$ cat config.mk
export PLATFORM = asap7
export DESIGN_NAME = ring_shift_left_rx
export DESIGN_NICKNAME = d
export VERILOG_FILES = /design/src/rtl/ring_shift_left_rx_pkg.sv /design/src/rtl/dff_ar.sv /design/src/rtl/ring_shift_left_rx.sv
export SDC_FILE = /design/constraint.sdc
export NUM_CORES = 1
export LEC_CHECK = 0
export BUFFER_PORTS_ARGS = -buffer_cell BUFx2_ASAP7_75t_R
export CAP_MARGIN = 20
export CORE_UTILIZATION = 40
export CORNER = BC
export DETAILED_ROUTE_END_ITERATION = 16
export PLACE_DENSITY = 0.68
export SYNTH_ARGS = -nofsm -noshare
export SYNTH_HDL_FRONTEND = slang
export SYNTH_SLANG_ARGS = --single-unit
$ cat constraint.sdc
# times in ps, capacitances in fF
create_clock -name clk -period 120 [get_ports clk]
set_input_delay 12 -clock clk [delete_from_list [all_inputs] [get_ports clk]]
set_output_delay 12 -clock clk [all_outputs]
set_load 2 [all_outputs]
$ cat src/rtl/ring_shift_left_rx_pkg.sv
// Shared defaults and FSM state encoding for the ring shift register / serial receiver.
package ring_shift_left_rx_pkg;

  localparam int WIDTH_DEF = 6;
  localparam int CNTW_DEF  = 3;

  typedef enum logic [1:0] {
    IDLE = 2'd0,
    RECV = 2'd1,
    DONE = 2'd2
  } state_t;

endpackage

$ cat src/rtl/dff_ar.sv
// Single register bit: D flip-flop with asynchronous active-low clear and synchronous enable.
module dff_ar (
  input  logic clk,
  input  logic clear_n,
  input  logic en,
  input  logic d,
  output logic q
);

  always_ff @(posedge clk or negedge clear_n) begin
    if (!clear_n)
      q <= 1'b0;
    else if (en)
      q <= d;
  end

endmodule

$ cat src/rtl/ring_shift_left_rx.sv
// Left-shifting register that either rotates in place or receives a serial word MSB-first,
// pulsing word_valid for one cycle when a full word has been collected.
module ring_shift_left_rx
  import ring_shift_left_rx_pkg::*;
#(
  parameter int WIDTH = WIDTH_DEF,
  parameter int CNTW  = CNTW_DEF
) (
  input  logic             clk,
  input  logic             clear_n,
  input  logic             preset,
  input  logic             load,
  input  logic [WIDTH-1:0] load_data,
  input  logic             shift_en,
  input  logic             rotate,
  input  logic             serial_in,
  output logic [WIDTH-1:0] q,
  output logic             serial_out,
  output logic             word_valid,
  output logic [CNTW-1:0]  bit_count
);

  localparam logic [CNTW-1:0] LAST = CNTW'(WIDTH - 1);

  state_t          state, state_next;
  logic [CNTW-1:0] cnt_next;
  logic [WIDTH-1:0] q_d;
  logic            q_en;

  assign serial_out = q[WIDTH-1];
  assign q_en       = preset | load | shift_en;

  // Bit-select: what each register bit takes when enabled, in priority order.
  always_comb begin
    q_d = q;
    if (preset)
      q_d = '1;
    else if (load)
      q_d = load_data;
    else if (rotate)
      q_d = {q[WIDTH-2:0], q[WIDTH-1]};
    else
      q_d = {q[WIDTH-2:0], serial_in};
  end

  for (genvar i = 0; i < WIDTH; i++) begin : g_bit
    dff_ar u_bit (
      .clk     (clk),
      .clear_n (clear_n),
      .en      (q_en),
      .d       (q_d[i]),
      .q       (q[i])
    );
  end

  always_ff @(posedge clk or negedge clear_n) begin
    if (!clear_n) begin
      state      <= IDLE;
      bit_count  <= '0;
      word_valid <= 1'b0;
    end else begin
      state      <= state_next;
      bit_count  <= cnt_next;
      word_valid <= (state_next == DONE);
    end
  end

  // DONE is a single-cycle state: anything other than another receive shift drops back to IDLE.
  always_comb begin
    state_next = state;
    cnt_next   = bit_count;
    if (preset || load) begin
      state_next = IDLE;
      cnt_next   = '0;
    end else if (shift_en && !rotate) begin
      cnt_next   = (bit_count == LAST) ? '0 : bit_count + CNTW'(1);
      state_next = (state == RECV && bit_count == LAST) ? DONE : RECV;
    end else if (state == DONE) begin
      state_next = IDLE;
    end
  end

endmodule

==> results of run 1 <==
==> report_power, final <==
group	switching, mW	total, mW	leakage (nW)	internal, mW
registers	0.00477	0.120	1.36	0.115
clock network	0.0469	0.0807	0.130	0.0338
logic	0.0378	0.0804	6.83	0.0426
==> area by class of cell <==
class / instances / area [sq um]
fillers: 151 / 9.77
multi-input cells: 43 / 4.34
flip-flops and latches: 12 / 4.55
repair buffers: 38 / 3.31
tie cells: 12 / 0.525
well taps: 36 / 1.05
inverters: 13 / 0.642
clock buffers: 3 / 0.219
==> state kept, by name, indices dropped and copies added, names as in the netlist <==
signal	flops
word_valid	1
state	2
bit_count	3
g_bit.u_bit.q	6
==> repair_timing <==
item | CTS | global route
gates cloned | 0 | 0
setup endpoints to repair | 6 | 10
resized for setup | 6 | 4
setup buffers | 3 | 2
hold endpoints to repair | 13 | 0
hold buffers | 3 | 0
pin swaps | 5 | 1
==> Yosys cell counts <==
| master | instances |
|---|---|
| DFFASRHQNx1 | 12 |
| INVx1 | 12 |
| BUFx2 | 7 |
| NAND2x1 | 7 |
| AND2x2 | 6 |
| OA211x2 | 6 |
| OR3x1 | 6 |
| NOR2x1 | 5 |
| AND3x1 | 3 |
| OA21x2 | 3 |
| AO21x1 | 2 |
| AO221x1 | 1 |
| AOI21x1 | 1 |
| BUFx3 | 1 |
| BUFx4f | 1 |
| BUFx6f | 1 |
| INVx2 | 1 |
| NAND2x2 | 1 |
| OR5x1 | 1 |
| TIEHIx1 | 1 |
| XNOR2x2 | 1 |
==> per-layer routing <==
| layer | routed length, um | up-vias | global-route usage | share of wire |
|---|---|---|---|---|
| M3 | 92 | 42 | 0.102 | 0.48 |
| M7 | 0 | - | 0 | 0 |
| M2 | 66 | 422 | 0.0947 | 0.35 |
| M5 | 15 | 0 | 0.0341 | 0.079 |
| M6 | 0 | 0 | 0 | 0 |
| M4 | 18 | 16 | 0.0234 | 0.094 |
| M1 | - | 318 | - | - |
==> worst max-delay path, delay by kind of cell, from the launching register on <==
kind,cells,cell delay (ps)
buffers and inverters,3,36
DFF,1,46
==> per-stage QoR <==
step           total power, mW  std cells  area (sq um)  TNS [ps]  hold WS, ps
2_1_floorplan            0.177         90          10.9     -22.1        -4.90
3_3_place_gp             0.195        146          13.4    -0.908         16.7
3_5_place_dp             0.195        146          13.4     -3.47         16.6
4_1_cts                  0.278        155          14.4     -9.23         3.67
5_1_grt                  0.292        157          14.6     -34.9         4.49
6_report                 0.281        157          14.6     -13.6         4.58
==> worst min-delay path by stage <==
stage                     startpoint                            to  slack (ps)  cells after the start
final                         preset  g_bit[0].u_bit.q$_DFFE_PN0P_           5                      2
after global routing          preset  g_bit[0].u_bit.q$_DFFE_PN0P_           4                      2
after CTS                     preset  g_bit[0].u_bit.q$_DFFE_PN0P_           4                      2
after detailed placement     clear_n            state[0]$_DFF_PN0_          17                      1
after global placement       clear_n            state[0]$_DFF_PN0_          17                      1
after floorplan              clear_n      bit_count[0]$_DFFE_PN0P_          -5                      0
==> cells by family (layout without fill, tap and decap cells) <==
| family | after synthesis | after routing | synth area share |
|---|---|---|---|
| other | 1 | 12 | 0.00426 |
| buffers and inverters | 23 | 54 | 0.141 |
| XOR/XNOR | 1 | 1 | 0.0156 |
| AO/OA/AOI/OAI | 13 | 13 | 0.141 |
| AND/OR/NAND/NOR | 29 | 29 | 0.256 |
| flip-flops | 12 | 12 | 0.443 |
==> flow_summary.yaml, run 1 <==
sta:
  fmax_mhz: 8090
  period_minus_slack_ps: 124
  worst_pin_slew_ps: 37.9
  slew_headroom: 0.881
  final_hold_viol_count: 0
  skew_ps: 0.179
  drv_slew: 0
  setup-violations-final: 5
  setup_ws_ps: -3.63
  rsz0062_at_grt: "yes"
  fin_crit_sh: 1.03
critical_path:
  cp-start-kind: "register"
  crit_start: "bit_count[0]$_DFFE_PN0P_"
  crit_fanout: 2
  r2r_end: "bit_count[1]$_DFFE_PN0P_"
  worst-setup-path-type: "register to output pin"
  cp.required_ps: 108
  critPathSlowestCell: "DFFASRHQNx1"
  r2r_start: "bit_count[0]$_DFFE_PN0P_"
  cp-end-kind: "output pin"
  endpoint: "bit_count[0]"
  path_cells: "INVx2, BUFx6f, BUFx6f"
  reg2regPathDepth: 4
  cpPeakStageDelay_ps: 46
  crit_top_cell: "BUFx6f"
  critPathArrivalTime_ps: 112
  rrSetupSlack_ps: -3
synth:
  synthesis.area_sq_um: 10.3
  synth_seq_area_share: 0.443
  synthDistinctLibCells: 21
  postSynthAreaPerCell_sq_um: 0.130
  synth_area_leaders: "DFFASRHQNx1 44%, OA211x2 6.8%, NAND2x1 6.0%"
  synth_top_cell_by_area: "DFFASRHQNx1"
  synth_cells: 79
  yosysWarnings: 1
  ys_seq_elements: 12
  synth_top_area_share: 0.443
layout:
  final_util: 0.600
  drive_gt1_frac: 0.529
  mostFrequentLayoutCells: "24 x BUFx2, 12 x DFFASRHQNx1, 12 x TIEHIx1, 12 x BUFx3, 8 x INVx1"
  diodes: 0
  areaGrowthSynthToFinish_pct: 42.6
  nets: 136
  final_common_cell: "BUFx2"
cts:
  clockRootBuffer: "BUFx2"
  cts_inserted_buffers: 3
  clk_pin_slew_ps: 16
  cts_num_sinks: 12
  cts_max_level: 1
  clk-insertion-delay-late_ps: 29
  cts_tree: "done"
  clk_path_buf_depth: 2
power:
  power_leakage_nw: 8.32
  vdd_drop_max_mv: 8.35
  power_density_nw_per_um2: 19200
route:
  dr.first_iter.drc_count: 2
  routed_wl_um: 191
  via_count: 798
  dr.pass1.iters: 2
  drc: 0
  viasPerCell: 5.08
  routedWlPerCell_um: 1.22
  ant_nets: 0
die:
  die_y_um: 7.07
  dieArea_sq_um: 49.9
  io_pins: 24
  rows: 18
  coreArea_sq_um: 24.4
  initial_core_util: 0.421
  die_width_um: 7.07
placed_design:
  place_ws_ps: -1.41
  io_buffer_count: 23
  gp_congestion: 0.474
  post-dp-hpwl_um: 149
grt:
  grt_pass1_vias: 798
  grtUsageTotal: 0.0514
  gr-total-overflow: 0
  grt_start_max_net_pins: 13
  grt_pass1_wl_um: 320
run:
  cap_violations: 0
status:
  violations: "negative setup slack"
  outcome: "finished, violations left"
min_path:
  min_path_type: "input port to register"
No activity file was read; power rests on OpenSTA's default activity.
==> run 2, diff against run 1 <==
- PLACE_DENSITY: 0.68 -> default
- PLACE_DENSITY_LB_ADDON: default -> 0.15
- SLEW_MARGIN: default -> 20
==> run 2 against run 1 <==
Effect of this change:
- the flow still finishes with violations (negative setup slack)
- critical path type is now register to register
- worst hold slack got worse by 0.74 ps
- non-clock buffer count fell by 3
- largest power group unchanged
- register-to-register slack got worse by 2 ps
- clock power barely moved
- flip-flop and latch count did not move
- largest cell class unchanged
- clock skew rose by 1.8 ps
- via count fell by 0.13%
- highest routed layer unchanged
- core utilization fell by 1.3 points
- design area fell by 2.1%
- setup slack got worse by 1.1 ps
- critical endpoint is now bit_count[1]$_DFFE_PN0P_
- first-iteration DRC count rose to 10 times the previous value
==> flow_summary.yaml, run 2 (same netlist as run 1, synthesis figures left out) <==
critical_path:
  critPathArrivalTime_ps: 141
  worst-setup-path-type: "register to register"
  r2r_start: "bit_count[0]$_DFFE_PN0P_"
  endpoint: "bit_count[1]$_DFFE_PN0P_"
  r2r_end: "bit_count[1]$_DFFE_PN0P_"
  crit_start: "bit_count[0]$_DFFE_PN0P_"
  reg2regPathDepth: 4
  crit_fanout: 3
  rrSetupSlack_ps: -5
  cp-start-kind: "register"
  cp.required_ps: 136
  cp-end-kind: "register"
die:
  io_pins: 24
  die_y_um: 7.07
  initial_core_util: 0.421
  coreArea_sq_um: 24.4
  die_width_um: 7.07
  rows: 18
  dieArea_sq_um: 49.9
placed_design:
  io_buffer_count: 23
  post-dp-hpwl_um: 152
  placedCellCount: 145
  gp_congestion: 0.480
  place_ws_ps: -1.92
layout:
  final_common_cell: "BUFx2"
  nets: 133
  mostFrequentLayoutCells: "26 x BUFx2, 12 x DFFASRHQNx1, 12 x TIEHIx1"
  drive_gt1_frac: 0.508
  top_register: "g_bit.u_bit.q"
  stdcell_count: 154
  multiInputGateArea_sq_um: 4.34
  diodes: 0
  fill_cells: 149
  regArea_sq_um: 4.55
  top_regs: "g_bit.u_bit.q x6, bit_count x3, state x2"
  areaGrowthSynthToFinish_pct: 39.6
  largest_reg_flops: 6
grt:
  grtUsageTotal: 0.0507
  grt_pass1_wl_um: 320
  grt_pass1_vias: 791
  grt_start_max_net_pins: 14
  gr-total-overflow: 0
power:
  switchingPower_mw: 0.0891
  p_sw_frac: 0.321
  p_seq_frac: 0.430
  p_int_mw: 0.189
  power_leakage_nw: 7.94
  power_density_nw_per_um2: 19400
  comb_power_share: 0.279
  vdd_drop_max_mv: 6.78
  pwr-share-clk: 0.291
cts:
  cts_max_level: 1
  clk_pin_slew_ps: 16
  cts_inserted_buffers: 3
  clk-insertion-delay-late_ps: 30
  cts_tree: "done"
  clk_path_buf_depth: 2
  clockRootBuffer: "BUFx2"
  cts_num_sinks: 12
route:
  dr.first_iter.drc_count: 20
  m3_length_um: 91
  drc: 0
  wl_m2_um: 72
  via_count: 797
  routed_wl_um: 195
  dr.pass1.iters: 2
  routedWlPerCell_um: 1.27
  wl_m4_um: 20
  ant_nets: 0
  viasPerCell: 5.18
sta:
  setup_ws_ps: -4.75
  skew_ps: 1.94
  worst_pin_slew_ps: 41.4
  period_minus_slack_ps: 125
  hold_ws_ps: 3.85
  slew_headroom: 0.871
  fmax_mhz: 8020
  fin_crit_sh: 1.04
  setup-violations-final: 6
  rsz0062_at_grt: "yes"
  final.setup.tns_ps: -18.0
  drv_slew: 0
  final_hold_viol_count: 0
run:
  cap_violations: 0
status:
  outcome: "finished, violations left"
  violations: "negative setup slack"
min_path:
  min_path_type: "input port to register"
## run 2: cell types whose count changed in the layout (fill, tap and decap cells not counted), sizes merged
cell	previous run	this run
BUF	41	38
## run 2: how the worst min path moves through the flow
stage / startpoint / to / slack (ps) / cells past startpoint
3_3_place_gp: clear_n / g_bit[1].u_bit.q$_DFFE_PN0P_ / 16 / 1
3_5_place_dp: clear_n / g_bit[2].u_bit.q$_DFFE_PN0P_ / 16 / 1
6_report: preset / g_bit[0].u_bit.q$_DFFE_PN0P_ / 4 / 2
4_1_cts: preset / g_bit[0].u_bit.q$_DFFE_PN0P_ / 4 / 2
2_1_floorplan: clear_n / bit_count[0]$_DFFE_PN0P_ / -5 / 0
5_1_grt: preset / g_bit[0].u_bit.q$_DFFE_PN0P_ / 4 / 2
## run 2: power by group through the flow
stage / combinational [mW] / clock, mW / sequential, mW
global route: 0.0806 / 0.0871 / 0.120
floorplan: 0.0551 / 0 / 0.122
finish: 0.0776 / 0.0807 / 0.119
CTS: 0.0760 / 0.0822 / 0.120
global placement: 0.0715 / 0 / 0.122
detailed placement: 0.0716 / 0 / 0.122
## run 2: worst max-delay path, cell delays in order, from the launching register on
cell and delay, ps:
DFFASRHQNx1 46, INVx2 11, AND3x4 21, AND3x1 17, OA21x2 15
## run 2: what timing repair did
action | in CTS | in global routing
setup buffers | 2 | 1
hold buffers | 3 | 0
cloned | 0 | 0
endpoints found under the setup margin | 6 | 9
endpoints found under the hold margin | 13 | 0
gates resized for setup | 7 | 0
pin swaps | 4 | 2
## run 2: cell type report
class / count / area share
inverter: 13 / 0.0437
multi-input combinational: 43 / 0.303
sequential: 12 / 0.317
tie: 12 / 0.0366
tap: 36 / 0.0732
clock buffer: 3 / 0.0153
timing repair buffer: 35 / 0.211
## run 2: routing by layer
| metal | vias to the layer above | part of all wire | global-route usage |
|---|---|---|---|
| M3 | 58 | 0.47 | 0.0950 |
| M5 | 0 | 0.056 | 0.0290 |
| M6 | 0 | 0 | 0 |
| M2 | 409 | 0.37 | 0.103 |
| M7 | - | 0 | 0 |
| M1 | 312 | - | - |
| M4 | 18 | 0.10 | 0.0242 |
## run 2: per-stage QoR
step,power (mW),instance area [sq um],utilization
global route,0.287,14.3,0.587
global placement,0.194,13.3,0.547
floorplan,0.177,10.9,-
CTS,0.278,14.2,0.584
finish,0.278,14.3,0.587
detailed placement,0.194,13.3,0.547
